==> config.mk <==
export PLATFORM = asap7
export DESIGN_NAME = store_commit_buffer
export DESIGN_NICKNAME = d
export VERILOG_FILES = /design/src/rtl/store_commit_buffer.sv
export SDC_FILE = /design/constraint.sdc
export NUM_CORES = 1
export LEC_CHECK = 0
export ABC_AREA = 1
export BUFFER_PORTS_ARGS = -buffer_cell BUFx2_ASAP7_75t_R
export CAP_MARGIN = 30
export CORE_AREA = 1 1 25.7 25.9
export CORNER = TC
export CTS_BUF_LIST = BUFx8_ASAP7_75t_R
export DETAILED_ROUTE_END_ITERATION = 8
export DIE_AREA = 0 0 26.7 26.9
export PLACE_DENSITY = 0.63
export SYNTH_ARGS = -nofsm -noshare
export SYNTH_HDL_FRONTEND = slang
export SYNTH_SLANG_ARGS = --single-unit
==> constraint.sdc <==
# times in ps, capacitances in fF
create_clock -name clk_i -period 1116 [get_ports clk_i]
set_clock_uncertainty 5 [all_clocks]
set_input_delay 55.8 -clock clk_i [delete_from_list [all_inputs] [get_ports clk_i]]
set_output_delay 55.8 -clock clk_i [all_outputs]
set_load 0.5 [all_outputs]
==> src/rtl/store_commit_buffer.sv <==
// Store commit buffer: circular queue split into a speculative region
// (pushed, not yet retired) and a committed region (retired, draining to
// the data-cache write port in order). Also provides the load page-offset
// hazard check and the empty/pending status used by fences and AMOs.
module store_commit_buffer #(
  parameter int unsigned DEPTH = 4,
  parameter int unsigned PLEN  = 34,
  parameter int unsigned XLEN  = 32
) (
  input  logic                clk_i,
  input  logic                rst_i,
  input  logic                flush_i,
  input  logic                valid_i,
  output logic                ready_o,
  input  logic [PLEN-1:0]     paddr_i,
  input  logic [XLEN-1:0]     data_i,
  input  logic [XLEN/8-1:0]   be_i,
  input  logic [1:0]          size_i,
  input  logic                commit_i,
  output logic                commit_ready_o,
  output logic                req_valid_o,
  output logic [PLEN-1:0]     req_addr_o,
  output logic [XLEN-1:0]     req_wdata_o,
  output logic [XLEN/8-1:0]   req_be_o,
  output logic [1:0]          req_size_o,
  input  logic                req_gnt_i,
  input  logic [11:0]         page_offset_i,
  output logic                page_offset_matches_o,
  output logic                no_st_pending_o,
  output logic                empty_o
);

  localparam int unsigned PW = $clog2(DEPTH);
  localparam int unsigned CW = PW + 1;
  localparam int unsigned BW = XLEN / 8;

  typedef struct packed {
    logic [PLEN-1:0] paddr;
    logic [XLEN-1:0] data;
    logic [BW-1:0]   be;
    logic [1:0]      size;
  } entry_t;

  entry_t        mem_q [DEPTH];
  logic [PW-1:0] head_q, cmt_q, tail_q;
  logic [CW-1:0] ccnt_q, scnt_q;

  logic [PW-1:0] head_d, cmt_d, tail_d;
  logic [CW-1:0] ccnt_d, scnt_d;
  logic [CW-1:0] total;
  logic          push, commit, drain, write_en;

  // Status outputs and the head-of-queue write request.
  always_comb begin
    total           = ccnt_q + scnt_q;
    ready_o         = total < CW'(DEPTH);
    commit_ready_o  = scnt_q != '0;
    req_valid_o     = ccnt_q != '0;
    empty_o         = ccnt_q == '0;
    no_st_pending_o = total == '0;
    req_addr_o      = mem_q[head_q].paddr;
    req_wdata_o     = mem_q[head_q].data;
    req_be_o        = mem_q[head_q].be;
    req_size_o      = mem_q[head_q].size;
  end

  // Word-granular alias check of the load offset against every occupied
  // entry and against a store being presented this cycle.
  always_comb begin
    logic [PW-1:0] off;
    // NOTE: every combinational output gets a default before any condition,
    // otherwise synthesis infers a latch to hold the old value.
    off                   = '0;
    page_offset_matches_o = valid_i && (paddr_i[11:2] == page_offset_i[11:2]);
    for (int i = 0; i < int'(DEPTH); i++) begin
      off = PW'(i) - head_q;
      if (({1'b0, off} < total) && (mem_q[i].paddr[11:2] == page_offset_i[11:2]))
        page_offset_matches_o = 1'b1;
    end
  end

  // Next-state: push, commit and drain all act on start-of-cycle state and
  // their counter effects sum; flush then truncates the speculative region
  // back to the post-commit boundary and swallows any same-cycle push.
  always_comb begin
    push     = valid_i && ready_o;
    commit   = commit_i && (scnt_q != '0);
    drain    = req_valid_o && req_gnt_i;
    head_d   = head_q + PW'(drain);
    cmt_d    = cmt_q + PW'(commit);
    ccnt_d   = ccnt_q + CW'(commit) - CW'(drain);
    write_en = push && !flush_i;
    if (flush_i) begin
      tail_d = cmt_d;
      scnt_d = '0;
    end else begin
      tail_d = tail_q + PW'(push);
      scnt_d = scnt_q + CW'(push) - CW'(commit);
    end
  end

  // State registers and entry array, synchronous active-high reset.
  always_ff @(posedge clk_i) begin
    // NOTE: sequential state uses non-blocking assignments so every register
    // samples start-of-cycle values regardless of statement order.
    if (rst_i) begin
      head_q <= '0;
      cmt_q  <= '0;
      tail_q <= '0;
      ccnt_q <= '0;
      scnt_q <= '0;
      // NOTE: the entry array is cleared here because req_* fields are
      // required to read 0 after reset; a plain storage array would
      // normally be left unreset.
      for (int i = 0; i < int'(DEPTH); i++) mem_q[i] <= '0;
    end else begin
      head_q <= head_d;
      cmt_q  <= cmt_d;
      tail_q <= tail_d;
      ccnt_q <= ccnt_d;
      scnt_q <= scnt_d;
      if (write_en) begin
        mem_q[tail_q] <= '{paddr: paddr_i, data: data_i, be: be_i, size: size_i};
      end
    end
  end

endmodule
After elaboration in Yosys (flattened, before gate mapping). Memory sizes are Yosys's and may differ from the RTL's. A register that Yosys moved wholly into a read port is not among the register bits. Cells that the tools add are included.

Add/subtract/negate cells: 12. Order comparisons: 5. Equal/unequal tests: 5. Muxes and demuxes: 14. Reduce and logical (&&, ||, !) cells: 16.

Operators by type and width (count): 72-bit 2-to-1 mux (1); 72-bit OR reduction (1); 10-bit == test (5); 2-bit by 3-bit < comparator with 1-bit output (4); 1-bit 2-to-1 mux (10); 1-bit logical AND (9); 2-bit by 1-bit adder with 2-bit output (3); 3-bit by 1-bit adder with 3-bit output (2); 3-bit zero test (2); 2-bit 2-to-1 mux (3); 3-bit nonzero test (2); 3-bit by 1-bit subtractor with 3-bit output (2); 1-bit by 2-bit subtractor with 2-bit output (first input constant) (2); 2-bit subtractor (first input constant) (2); 3-bit adder (1); 3-bit < comparator (second input constant) (1); 2-bit OR reduction (1); 1-bit zero test (1).

Flip-flop bits (word level): 12. RAM bits: 288. Bits of input ports: 90. Output and inout port bits: 78. Logic and storage cells: 58. Memories kept: 1.

Memory list: mem_q (words 4, bits a word 72, rd ports 5, clocked after memory_dff 1, wr ports 4, RTL line 44) `entry_t mem_q [DEPTH];`.

Depth between registers and ports, before layout.
Depth in word-level cells: 9. Gate-level depth with buffers: 12. Mapped depth without buffers: 12.

Worst setup path before layout. No wires, ideal clock.

Kind: register to register. From: reg scnt_q[1]. To: mem mem_q[3][10] (netlist name). Setup time: 20.7 ps. Arrival: 349.2 ps. Data required time: 1090.3 ps. Slack: 741.1 ps. Cell stages (with the launch flop): 13. Path buffers: 2. Cell sequence: DFFHQNx1 -> INVx1 -> FAx1 -> INVx1 -> NAND2x1 -> AOI21x1 -> NAND2x1 -> NOR2x1 -> INVx2 -> BUFx2 -> BUFx3 -> NAND3x1 -> NAND2x1.

RTL lines: start, declared (RTL line 46) `logic [CW-1:0] ccnt_q, scnt_q;`; start signal, assigned (RTL line 121) `scnt_q <= scnt_d;`; end, declared (RTL line 44).

==> summary.txt <==
Run status
  – Result of the run: completed

Clock network
  – Clk root buf: BUFx8
  – Worst skew pair latency: 85 ps
  – Num CTS Buffers: 40
  – Hold-fix buffers at CTS: 70
  – Count of buffers added by post-CTS timing repair for setup: 0
  – Reg clk slew, reported paths: 14 ps
  – Clock tree from TritonCTS: done
  – H-tree levels: 2
  – Number of cells upsized or downsized after cts: 0
  – Count of clock tree sinks: 300
  – Max Buffers Root-to-Sink: 3

GRT
  – Total GRT Usage: 9.140%
  – Total congestion overflow: 0
  – Vias in the first global route: 15700
  – Maximum number of pins on one net before global-route repair: 119
  – Wire length of the first global-routing pass: 8469 um

Logic synthesis
  – Flip-flop and latch count after synthesis: 300
  – Number of instances in the synthesized netlist: 1764
  – Synthesis Warnings: 1
  – Avg Cell Area, Syn: 0.1330 um^2
  – Synthesized area: 234.7 um^2
  – Number of distinct library cells after synthesis: 30
  – Portion of the post-synthesis area used by sequential elements: 37.28%
  – Post-Syn Nets: 1857

Floorplan
  – Chip Height: 26.90 um
  – Starting utilization of the core area: 38.79%
  – Core box area: 605.0 um^2
  – Die Footprint: 718.2 um^2
  – Site Rows: 91
  – Floorplan die width: 26.70 um
  – I/O pins: 168

Placed design
  – Final HPWL DP: 3186 um
  – Placed Cells: 1957
  – Routability congestion estimate: 0.5413
  – # port buffers: 165

Final layout
  – Most common library cell in the layout ignoring fill and taps: NAND2x1
  – Storage element area: 87.52 um^2
  – Area added between synthesis and finish: 9.691%
  – Final nets: 1981
  – Share of cells above drive strength 1: 19.92%
  – Antenna cells: 0
  – Area used by multi-input combinational logic: 129.5 um^2
  – Fillers: 2960
  – Layout Cells excl Fill: 2095
  – Leading cell types in the layout, fill and taps excluded: 321 x NAND2x1, 298 x DFFHQNx1, 236 x BUFx2

Setup path
  – Data arrival at the endpoint of the critical path: 766 ps
  – End of the critical path: mem_q[3][19]$_DFFE_PP_
  – Launching point of the worst reg2reg path: scnt_q[1]$_SDFF_PP0_
  – Maximum fanout along the worst path: 118
  – Worst setup SP type: flop
  – Total number of cells along the worst setup path: 12
  – Cell with the largest stage delay on the worst path: BUFx6f
  – Type of element capturing the critical path: flop
  – Required time of the worst setup path: 1181 ps
  – Slowest cell delay on critical path: 85 ps
  – Register-to-Register Path Depth: 12
  – Worst setup startpoint: scnt_q[1]$_SDFF_PP0_
  – Buffers & Inverters on Critical Path: 5
  – Critical path cell sequence: INVx1 -> FAx1 -> INVx1 -> NAND2x1 -> AOI21x1 -> NAND2x1 -> BUFx6f -> BUFx6f -> OAI21x1 -> BUFx6f -> AO21x1 -> NAND2x1
  – Delay-heaviest family, CP: buffers and inverters
  – Register-to-register setup slack: 415 ps
  – Worst reg2reg path endpoint: mem_q[3][19]$_DFFE_PP_
  – Crit Path Category: flop to flop

STA
  – Transition time at the pin with the least slew margin: 300.7 ps
  – Final hold viol count: 0
  – Shortest clock period the worst path allows after layout: 700.7 ps
  – FMAX: 1427 MHz
  – RSZ-0062 raised after global routing: no
  – Final worst path period share: 62.78%
  – Sum Neg Setup Slack: 0 ps
  – Headroom to the max-slew limit: 6.039%
  – Slew Viols, Final: 0
  – Final setup fails: 0

Route
  – Number of vias in the routed layout: 16630
  – Final routed wire length divided by cell count: 2.632 um
  – Number of DRC violations after detailed routing: 0
  – Total routed wirelength: 5514 um
  – Initial drt markers: 249
  – Routed vias/inst: 7.939
  – Antenna Nets Post-Route: 0
  – Initial DRT Pass Iterations: 4

Run
  – Max-cap violations: 0

Pwr
  – Leak Pwr: 219.4 nW
  – Peak supply drop: 0.002428 V
  – Power density over cell area: 3920 nW/um^2

Worst hold path
  – Hold WC Path Type: input pin to flop
worst min-delay path by stage:
stage                               startpoint                    endpoint  depth (start not counted)
global placement    mem_q[2][68]$_SDFFCE_PN0P_  mem_q[2][68]$_SDFFCE_PN0P_                          1
global route                        paddr_i[3]  mem_q[2][41]$_SDFFCE_PN0P_                          3
CTS                                 paddr_i[4]  mem_q[2][42]$_SDFFCE_PN0P_                          3
finish                              paddr_i[5]  mem_q[2][43]$_SDFFCE_PN0P_                          3
floorplan            mem_q[2][0]$_SDFFCE_PN0P_   mem_q[2][0]$_SDFFCE_PN0P_                          1
detailed placement  mem_q[2][22]$_SDFFCE_PN0P_  mem_q[2][22]$_SDFFCE_PN0P_                          1
stage by stage:
stage | hold slack [ps] | area, um^2 | utilization, % | setup slack, ps | power [mW]
finish | 8.723 | 257.4 | 42.55 | 415.3 | 1.009
global route | 1.480 | 257.4 | 42.55 | 423.1 | 1.045
CTS | 0.4805 | 257.4 | 42.54 | 475.6 | 1.013
detailed placement | 47.21 | 242.9 | 40.14 | 471.4 | 0.7452
global placement | 46.61 | 240.8 | 39.80 | 475.5 | 0.7393
floorplan | 45.69 | 234.7 | - | 741.1 | 0.6561
power by group:
group	switching, mW	leakage (nW)	total [mW]	internal, mW
Clock	0.120	12.2	0.268	0.149
Sequential	0.0265	66.3	0.381	0.354
Combinational	0.202	141	0.360	0.157
Total	0.349	219	1.01	0.660
area by class of cell:
| cell class | count | share of cell area, % |
|---|---|---|
| Clock buffer | 48 | 3.262 |
| Timing Repair Buffer | 258 | 8.269 |
| Inverter | 97 | 1.727 |
| Multi-Input combinational cell | 1191 | 50.30 |
| Tap cell | 182 | 2.062 |
| Clock inverter | 19 | 0.3795 |
| Sequential cell | 300 | 34.00 |
state kept, by name, indices dropped and copies added (netlist names):
register	cells
mem_q	288
ccnt_q	3
scnt_q	3
cmt_q	2
head_q	2
tail_q	2
cells in the mapped netlist:
| library cell | number | area [um^2] |
|---|---|---|
| INVx2 | 2 | 0.1166 |
| NAND2x1 | 321 | 28.08 |
| AOI211x1 | 1 | 0.1750 |
| XNOR2x2 | 19 | 3.047 |
| OAI21x1 | 151 | 17.61 |
| AO32x1 | 72 | 8.398 |
| NOR3x1 | 5 | 0.8019 |
| OAI22x1 | 78 | 11.37 |
| DFFHQNx1 | 300 | 87.48 |
| BUFx4 | 5 | 0.5103 |
| BUFx4f | 7 | 0.8165 |
| NAND2x2 | 2 | 0.2916 |
| AO21x1 | 82 | 7.173 |
| OR2x2 | 1 | 0.08748 |
| BUFx2 | 151 | 11.01 |
| OR4x1 | 145 | 14.80 |
| AOI22x1 | 3 | 0.4374 |
| AND3x1 | 3 | 0.2624 |
| FAx1 | 3 | 0.6124 |
| NAND3x1 | 76 | 12.19 |
| OA21x2 | 5 | 0.5103 |
| AOI21x1 | 80 | 9.331 |
| XOR2x2 | 22 | 3.528 |
| OA211x2 | 1 | 0.1166 |
| AND2x2 | 7 | 0.6124 |
| OR3x1 | 1 | 0.08748 |
| BUFx3 | 13 | 1.137 |
| NOR2x1 | 112 | 9.798 |
| MAJx2 | 1 | 0.1312 |
| INVx1 | 95 | 4.155 |
tightest hold or removal path: cells and delay by family:
kind	cells	cell delay (ps)
buffers and inverters	2	40
AO/OA/AOI/OAI	1	14
per-layer routing:
layer / part of all wire (%) / wire length (um) / vias to the layer above / track usage, %
M7: 0 / 0 / - / 0
M1: - / - / 6360 / -
M3: 49 / 2685 / 876 / 18.55
M4: 8.6 / 474 / 168 / 2.161
M5: 3.2 / 179 / 0 / 2.333
M6: 0 / 0 / 0 / 0
M2: 39 / 2176 / 9228 / 21.43
logic make-up (layout without fill, tap and decap cells):
group                      after synthesis  in the layout  synth area share, %
and+or+nand+nor                        673            673                28.55
xor gates and xnor gates                41             41                2.802
adders and majority gates                4              4               0.3168
DFF                                    300            300                37.28
buffers and inverters                  273            422                7.561
AOI/OAI and AO/OA                      473            473                23.49
(Power assumes the default switching activity.)
